## src/rtl/router_port_tx.sv

```systemverilog
// Serial source driver for one router input port: address, padding, then LSB-first payload.
// Optional ROUTER_TX_PARITY_EN appends an even-parity bit after every payload word.
module router_port_tx #(
  parameter int unsigned PAD_CYCLES = 1,
  parameter int unsigned DATA_W     = 8
) (
  input  logic              clock,
  input  logic              reset_n,
  input  logic              s_valid,
  output logic              s_ready,
  input  logic [DATA_W-1:0] s_data,
  input  logic [3:0]        s_addr,
  input  logic              s_last,
  output logic              din_o,
  output logic              frame_n_o,
  output logic              valid_n_o,
  output logic              busy
);

  localparam int unsigned CNT_W = $clog2(DATA_W) + 1;
`ifdef ROUTER_TX_PARITY_EN
  localparam bit PARITY_EN = 1'b1;
`else
  localparam bit PARITY_EN = 1'b0;
`endif

  typedef enum logic [2:0] {
    ST_IDLE, ST_ADDR, ST_PAD, ST_DATA, ST_PAR, ST_STALL, ST_GAP
  } state_e;

  state_e            state_q, state_d;
  logic [CNT_W-1:0]  cnt_q, cnt_d;
  logic [3:0]        pad_q, pad_d;
  logic [DATA_W-1:0] word_q, word_d;
  logic [3:0]        addr_q, addr_d;
  logic              last_q, last_d;

  logic din_q, frame_n_q, valid_n_q, s_ready_q, busy_q;
  logic din_d, frame_n_d, valid_n_d, s_ready_d, busy_d;

  logic xfer, last_bit, word_done;
  logic [3:0]        addr_sh;
  logic [DATA_W-1:0] word_sh;

  assign xfer      = s_valid && s_ready_q;
  assign last_bit  = (cnt_q == CNT_W'(DATA_W - 1));
  assign word_done = (state_q == ST_DATA && last_bit && !PARITY_EN) || (state_q == ST_PAR);

  // State, counters, captured word and registered outputs
  always_ff @(posedge clock or negedge reset_n) begin
    if (!reset_n) begin
      state_q   <= ST_IDLE;
      cnt_q     <= '0;
      pad_q     <= '0;
      word_q    <= '0;
      addr_q    <= '0;
      last_q    <= 1'b0;
      din_q     <= 1'b0;
      frame_n_q <= 1'b1;
      valid_n_q <= 1'b1;
      s_ready_q <= 1'b0;
      busy_q    <= 1'b0;
    end else begin
      state_q   <= state_d;
      cnt_q     <= cnt_d;
      pad_q     <= pad_d;
      word_q    <= word_d;
      addr_q    <= addr_d;
      last_q    <= last_d;
      din_q     <= din_d;
      frame_n_q <= frame_n_d;
      valid_n_q <= valid_n_d;
      s_ready_q <= s_ready_d;
      busy_q    <= busy_d;
    end
  end

  // Next-state and counter logic
  always_comb begin
    state_d = state_q;
    cnt_d   = cnt_q;
    pad_d   = pad_q;
    word_d  = word_q;
    addr_d  = addr_q;
    last_d  = last_q;
    case (state_q)
      ST_IDLE: begin
        if (xfer) begin
          state_d = ST_ADDR;
          cnt_d   = '0;
          word_d  = s_data;
          addr_d  = s_addr;
          last_d  = s_last;
        end
      end
      ST_ADDR: begin
        if (cnt_q == CNT_W'(3)) begin
          cnt_d   = '0;
          pad_d   = '0;
          state_d = (PAD_CYCLES > 0) ? ST_PAD : ST_DATA;
        end else begin
          cnt_d = cnt_q + CNT_W'(1);
        end
      end
      ST_PAD: begin
        if (pad_q == 4'(PAD_CYCLES - 1)) begin
          state_d = ST_DATA;
          cnt_d   = '0;
        end else begin
          pad_d = pad_q + 4'd1;
        end
      end
      ST_DATA: begin
        if (!last_bit) begin
          cnt_d = cnt_q + CNT_W'(1);
        end else if (PARITY_EN) begin
          state_d = ST_PAR;
          cnt_d   = '0;
        end
      end
      ST_STALL: begin
        if (xfer) begin
          state_d = ST_DATA;
          cnt_d   = '0;
          word_d  = s_data;
          last_d  = s_last;
        end
      end
      ST_GAP:  state_d = ST_IDLE;
      default: state_d = ST_IDLE;
    endcase
    // End of a word: close the frame, chain the next word, or wait for it
    if (word_done) begin
      cnt_d = '0;
      if (last_q) begin
        state_d = ST_GAP;
      end else if (xfer) begin
        state_d = ST_DATA;
        word_d  = s_data;
        last_d  = s_last;
      end else begin
        state_d = ST_STALL;
      end
    end
  end

  // Output values for the upcoming cycle, decoded from the next state
  always_comb begin
    din_d     = 1'b0;
    frame_n_d = 1'b0;
    valid_n_d = 1'b1;
    s_ready_d = 1'b0;
    busy_d    = (state_d != ST_IDLE);
    addr_sh   = addr_d << cnt_d[1:0];
    word_sh   = word_d >> cnt_d;
    case (state_d)
      ST_IDLE: begin
        frame_n_d = 1'b1;
        s_ready_d = 1'b1;
      end
      ST_ADDR: din_d = addr_sh[3];
      ST_PAD:  din_d = 1'b1;
      ST_DATA: begin
        din_d     = word_sh[0];
        valid_n_d = 1'b0;
        s_ready_d = (cnt_d == CNT_W'(DATA_W - 1)) && !last_d && !PARITY_EN;
      end
      ST_PAR: begin
        din_d     = ^word_d;
        valid_n_d = 1'b0;
        s_ready_d = !last_d;
      end
      ST_STALL: s_ready_d = 1'b1;
      ST_GAP:   frame_n_d = 1'b1;
      default:  frame_n_d = 1'b1;
    endcase
  end

  assign din_o     = din_q;
  assign frame_n_o = frame_n_q;
  assign valid_n_o = valid_n_q;
  assign s_ready   = s_ready_q;
  assign busy      = busy_q;

endmodule

```

## config.mk

```make
export PLATFORM = ihp-sg13g2
export DESIGN_NAME = router_port_tx
export DESIGN_NICKNAME = d
export VERILOG_FILES = /design/src/rtl/router_port_tx.sv
export SDC_FILE = /design/constraint.sdc
export NUM_CORES = 1
export LEC_CHECK = 0
export ABC_AREA = 1
export BUFFER_PORTS_ARGS = -buffer_cell sg13g2_buf_2
export CAP_MARGIN = 20
export CORE_ASPECT_RATIO = 1.25
export CORE_MARGIN = 25
export CORE_UTILIZATION = 45
export DETAILED_ROUTE_END_ITERATION = 12
export PLACE_DENSITY = 0.74
export RECOVER_POWER = 100
export SETUP_SLACK_MARGIN = 0.3
export SYNTH_ARGS = -nofsm -noshare
export SYNTH_HDL_FRONTEND = slang
export SYNTH_SLANG_ARGS = --single-unit
```

## constraint.sdc

```tcl
create_clock -name clock -period 2.5 [get_ports clock]
set_input_delay 0.125 -clock clock [delete_from_list [all_inputs] [get_ports clock]]
set_output_delay 0.125 -clock clock [all_outputs]
set_load 0.03 [all_outputs]
```

**Word level (Yosys, flattened, before mapping)**

Index checks and enable logic that the tools add are counted.

- Register bits: 29
- Bits of input ports: 16
- Output and inout bits: 5
- Word-level logic and storage cells: 79

- Add/subtract/negate cells: 2
- Equality and inequality tests: 15
- Shifts and indexed selects: 2
- Mux-type cells: 33
- Reduce and logical (&&, ||, !) cells: 16

Operator list:

| cell | count |
|---|---|
| 2-to-1 mux 8 bit | 5 |
| 2-to-1 mux 4 bit | 9 |
| 2-to-1 mux 3 bit | 7 |
| one-hot mux 4 bit (4 select lines) | 1 |
| one-hot mux 3 bit (5 select lines) | 1 |
| equality test 3 x 2 -> 1 bit, second input constant | 4 |
| equality test 3 bit, second input constant | 4 |
| adder 4 x 1 -> 4 bit, second input constant | 2 |
| equality test 4 x 3 -> 1 bit, second input constant | 2 |
| one-hot mux 4 bit (2 select lines) | 1 |
| parity 8 bit | 1 |
| >> shifter 8 x 4 -> 1 bit | 1 |
| 2-to-1 mux 1 bit | 7 |
| equality test 3 x 1 -> 1 bit, second input constant | 2 |
| zero test 3 bit | 2 |
| OR reduction 2 bit | 3 |
| OR reduction 5 bit | 1 |
| equality test 4 x 2 -> 1 bit, second input constant | 1 |
| zero test 4 bit | 1 |
| inequality test 2 bit, second input constant | 2 |
| one-hot mux 1 bit (4 select lines) | 1 |
| << shifter 4 x 2 -> 4 bit | 1 |
| logical AND 1 bit | 3 |
| one-hot mux 1 bit (3 select lines) | 1 |
| 5 further kinds | 5 |

**Longest topological paths before layout**

- Depth after elaboration: 9
- Depth in mapped cells: 15
- Depth with buffers taken out: 15

**Worst setup path before layout**

OpenSTA, ideal clock, no wires.

- Path type: flip-flop to flip-flop
- From: reg s_ready_q, in the netlist s_ready
- To: reg din_q, in the netlist din_o
- Setup time: 0.117 ns
- Arrival: 1.117 ns
- Data required time: 2.383 ns
- Slack: 1.266 ns
- Cell stages (with the launch flop): 12
- Buffers on the path: 1
- Period minus slack after synthesis: 1.234 ns
- Cell sequence: dfrbpq_1 nand2_1 inv_1 nand3_1 buf_1 mux2_1 nor2_1 o21ai_1 nand3_1 nor2_1 nor2_1 nand2_1

- Elaborated cells between the ends (all ways): 25
- Classes of those cells: eq/ne: 4; shift: 2; mux: 17; reduce/logical: 2

RTL lines:

| element | RTL line | text |
|---|---|---|
| from (decl) | 38 | `logic din_q, frame_n_q, valid_n_q, s_ready_q, busy_q;` |
| from (signal assigned) | 73 | `s_ready_q <= s_ready_d;` |
| logical AND 1 bit | 45 | `assign xfer = s_valid && s_ready_q;` |
| 2-to-1 mux 4 bit | 88 | `if (xfer) begin` |
| 2-to-1 mux 4 bit | 86 | `case (state_q)` |
| net addr_d[2] | 35 | `logic [3:0] addr_q, addr_d;` |
| << shifter 4 x 2 -> 4 bit | 154 | `addr_sh = addr_d << cnt_d[1:0];` |
| one-hot mux 1 bit (4 select lines) | 156 | `case (state_d)` |
| net din_d | 39 | `logic din_d, frame_n_d, valid_n_d, s_ready_d, busy_d;` |
| to (signal assigned) | 70 | `din_q <= din_d;` |
| to (decl) | 38 |  |

The timed path passes the listed nets, and every way through them passes these cells.
A chain may end at the register's enable or synchronous reset.

**Worst setup path after layout**

- From: reg state_q[0]
- To: reg din_q, in the netlist din_o

- Cells in the longest elaborated chain, start to end: 8
- Elaborated cells between the ends (all ways): 30
- Classes of those cells: eq/ne: 9; shift: 2; mux: 14; reduce/logical: 5

RTL lines:

| element | RTL line | text |
|---|---|---|
| from (decl) | 31 | `state_e state_q, state_d;` |
| from (signal assigned) | 64 | `state_q <= state_d;` |
| equality test 3 bit or zero test 3 bit (tied branches) | 86 |  |
| OR reduction 2 bit (no source line) | -- |  |
| 2-to-1 mux 8 bit | -- |  |
| 2-to-1 mux 8 bit | 137 | `end else if (xfer) begin` |
| 2-to-1 mux 8 bit | 135 | `if (last_q) begin` |
| 2-to-1 mux 8 bit | 133 | `if (word_done) begin` |
| >> shifter 8 x 4 -> 1 bit or parity 8 bit (tied branches) | 155, 169 |  |
| one-hot mux 1 bit (4 select lines) (*) | 156 |  |
| net din_d | 39 |  |

Mark *: on every way through the listed nets, which the timed path passes. The rest lies on a longest branch.

==> metrics.cfg <==
[outcome]
status = completed

[clocking]
cts_tree = done
clk-insertion-delay-late_ns = 0.22
ctsHtreeMaxLevel = 3
post_cts_resize_count = 0
clk_pin_slew_ns = 0.04
hold_buffers = 0
tritoncts.num_buffers = 9
cts_buffer_depth = 2
cts-root-buf = sg13g2_buf_4
cts_sinks = 29
cts_post_setup_buffers_inserted = 0

[power_and_ir_drop]
static_power_due_to_leakage_nw = 194.6
ir_worst_vdd_uv = 4474
power_per_cell_area_mw_per_mm2 = 589.8

[critical_path]
cp.arrival_ns = 1.89
startpoint_type = flip-flop
ff2ff_path_depth = 16
critPathCaptureType = flip-flop
timing.reg2reg.setup_slack_ns = 0.71
timing.setup.critical_path_class = reg -> reg
worst-path-max-fanout = 8
cp_data_required_time_ns = 2.60

[placement]
port-buffer-count = 20
dp_cells = 232
gp_congestion = 0.4610
dp_hpwl_um = 4014
placed_cell_area_mm2 = 0.003110

[grt]
grt_max_degree = 9
antenna_found_initial = 0
grt_pass1_vias = 1395
overflow = 0
globalRouteTotalUtil_pct = 4.553
first_pass_grt_wire_length_um = 8265

[finish]
areaGrowthSynthToFinish_pct = 11.19
fillCellCount = 382
net_total_in_the_final_layout = 259
fraction_of_layout_cells_with_a_size_suffix_above_1_pct = 11.89
diodes = 0
finalNonFillerCells = 244
finish.instance_area_mm2 = 0.003208

[drt]
route.detailed.wl_per_inst_um = 20.18
dr.pass1.iters = 4
num_vias = 1373
detailedRoute.firstIterationViolations = 63
detail_route.drc_violations = 0
detail-route-antenna-nets = 0
postRouteWirelength_um = 4925
avgViaCountPerCell = 5.627

[synth]
yosysUniqueCellTypes = 22
most_instantiated_library_cell_after_synthesis = sg13g2_nand2_1
synth.ff_latch_count = 29
post_synth_most_frequent_cells = sg13g2_nand2_1, sg13g2_inv_1, sg13g2_dfrbpq_1, sg13g2_nor2_1
synth_area_per_cell_um2 = 14.00
postSynthCellCount = 206
synthesis.nets = 222
syn-cell-area_mm2 = 0.002885
synth_top_area_share_pct = 49.25
ys_dominant_reg_cell = sg13g2_dfrbpq_1
sequential_share_of_the_synthesized_area_pct = 49.25
synth_largest_area_cell = sg13g2_dfrbpq_1
yosys_warnings = 1
synth.top_cells.by_area = sg13g2_dfrbpq_1, sg13g2_nand2_1, sg13g2_inv_1

[timing]
final.min_clock_period_ns = 1.791
drv_fanout = 0
max_clock_freq_mhz = 558.3
part_of_the_cycle_the_worst_path_needs_pct = 71.65
timing.clock.skew_ns = 0.004381
setup_repair_after_global_routing_missed_its_margin = false
setup_viol = 0
final.setup.tns_ns = 0
slew_headroom_pct = 87.96
final_max_slew_viol_count = 0
slew_at_the_pin_closest_to_its_max_slew_limit_ns = 0.3018
timing_hold_violations_final = 0

[floorplanning]
die_width_um = 121.6
die_area_mm2 = 0.01697
num_rows = 23
fp.coreArea_mm2 = 0.006176
floorplan.tapcells = 0
initial_utilization_pct = 46.71
die-height_um = 139.5
io_pins = 21

[hold_path]
hold_path.class = in -> async

[job]
drv.max_cap_violation_count = 0

==> worst paths after layout <==
check,start,to
min,reset_n,pad_q[1]
max in group asynchronous,reset_n,word_q[5]
max reg2reg,state_q[0],din_o
max,state_q[0],din_o
min reg2reg,pad_q[2],pad_q[2]
min in group clock,s_addr[2],addr_q[2]
==> worst max-delay path, cell delays in order (launching register included) <==
cell and delay (ns):
sg13g2_dfrbpq_1 0.24, sg13g2_inv_4 0.04, sg13g2_nor2_1 0.10, sg13g2_nand2_1 0.11
sg13g2_inv_1 0.06, sg13g2_nand2_1 0.06, sg13g2_nand2_1 0.05, sg13g2_nand2_1 0.20
sg13g2_nand2_1 0.16, sg13g2_buf_1 0.16, sg13g2_nand2_1 0.08, sg13g2_nand2_1 0.06
sg13g2_nand2_1 0.06, sg13g2_nand3_1 0.05, sg13g2_nand3_1 0.12, sg13g2_nand3_1 0.07
sg13g2_nand2_1 0.04
==> power by group <==
| group | internal [W] | total [W] | switching, W |
|---|---|---|---|
| combinational | 0.000243 | 0.000687 | 0.000444 |
| clock | 0.000135 | 0.000243 | 0.000109 |
| sequential | 0.000908 | 0.000962 | 0.0000541 |
==> metal layers <==
layer   share of wire [%]  global-route usage [%]  up-vias  wire (µm)
Metal3                 42                   7.123       36       2052
Metal4                4.5                       0        0        224
Metal5                  0                       0        -          0
Metal1                  -                       -      745          -
Metal2                 54                   11.51      592       2648
==> cell families after synthesis <==
family / synth area share [%]
XOR/XNOR: 0.5032
flip-flops: 49.25
buffers and inverters: 8.113
AO/OA/AOI/OAI: 8.551
multiplexers: 1.258
AND/OR/NAND/NOR: 32.33
==> final cells by class <==
| class | instances | area [µm²] | area share (%) |
|---|---|---|---|
| clock buffer | 9 | 130.6 | 4.072 |
| clock inverter | 3 | 16.33 | 0.5090 |
| inverter | 40 | 225.0 | 7.014 |
| sequential | 29 | 1421 | 44.29 |
| multi-input combinational | 136 | 1194 | 37.22 |
| timing repair buffer | 27 | 221.4 | 6.900 |
==> flip-flops by register name (all words and copies together) (netlist names) <==
name	count
word_q	8
addr_q	4
cnt_q	4
pad_q	4
state_q	3
busy	1
din_o	1
frame_n_o	1
last_q	1
s_ready	1
valid_n_o	1
==> cell usage in the layout (no fill, tap or decap), types with 2 or more instances in the layout <==
cell type	n
sg13g2_nand2_1	48
sg13g2_inv_1	41
sg13g2_dfrbpq_1	29
sg13g2_nor2_1	17
sg13g2_buf_2	14
sg13g2_buf_1	13
sg13g2_a21oi_1	12
sg13g2_nand3_1	12
sg13g2_nand2b_1	11
sg13g2_o21ai_1	10
sg13g2_buf_4	9
sg13g2_nor3_1	6
sg13g2_nand3b_1	6
sg13g2_nor3_2	2
sg13g2_a21o_1	2
sg13g2_nand4_1	2
sg13g2_mux2_1	2
sg13g2_a22oi_1	2
==> stage by stage <==
stage | setup slack (ns) | total power [W] | hold slack [ns] | util, %
6_report | 0.7088 | 0.001892 | 0.1171 | 51.94
2_1_floorplan | 1.266 | 0.001495 | 0.2220 | -
5_1_grt | 0.4709 | 0.002045 | 0.1049 | 51.94
3_5_place_dp | 0.9851 | 0.001680 | 0.3024 | 50.35
3_3_place_gp | 1.014 | 0.001679 | 0.2969 | 50.35
4_1_cts | 0.9671 | 0.001932 | 0.08070 | 52.73
Power figures use the tool's default switching activity.
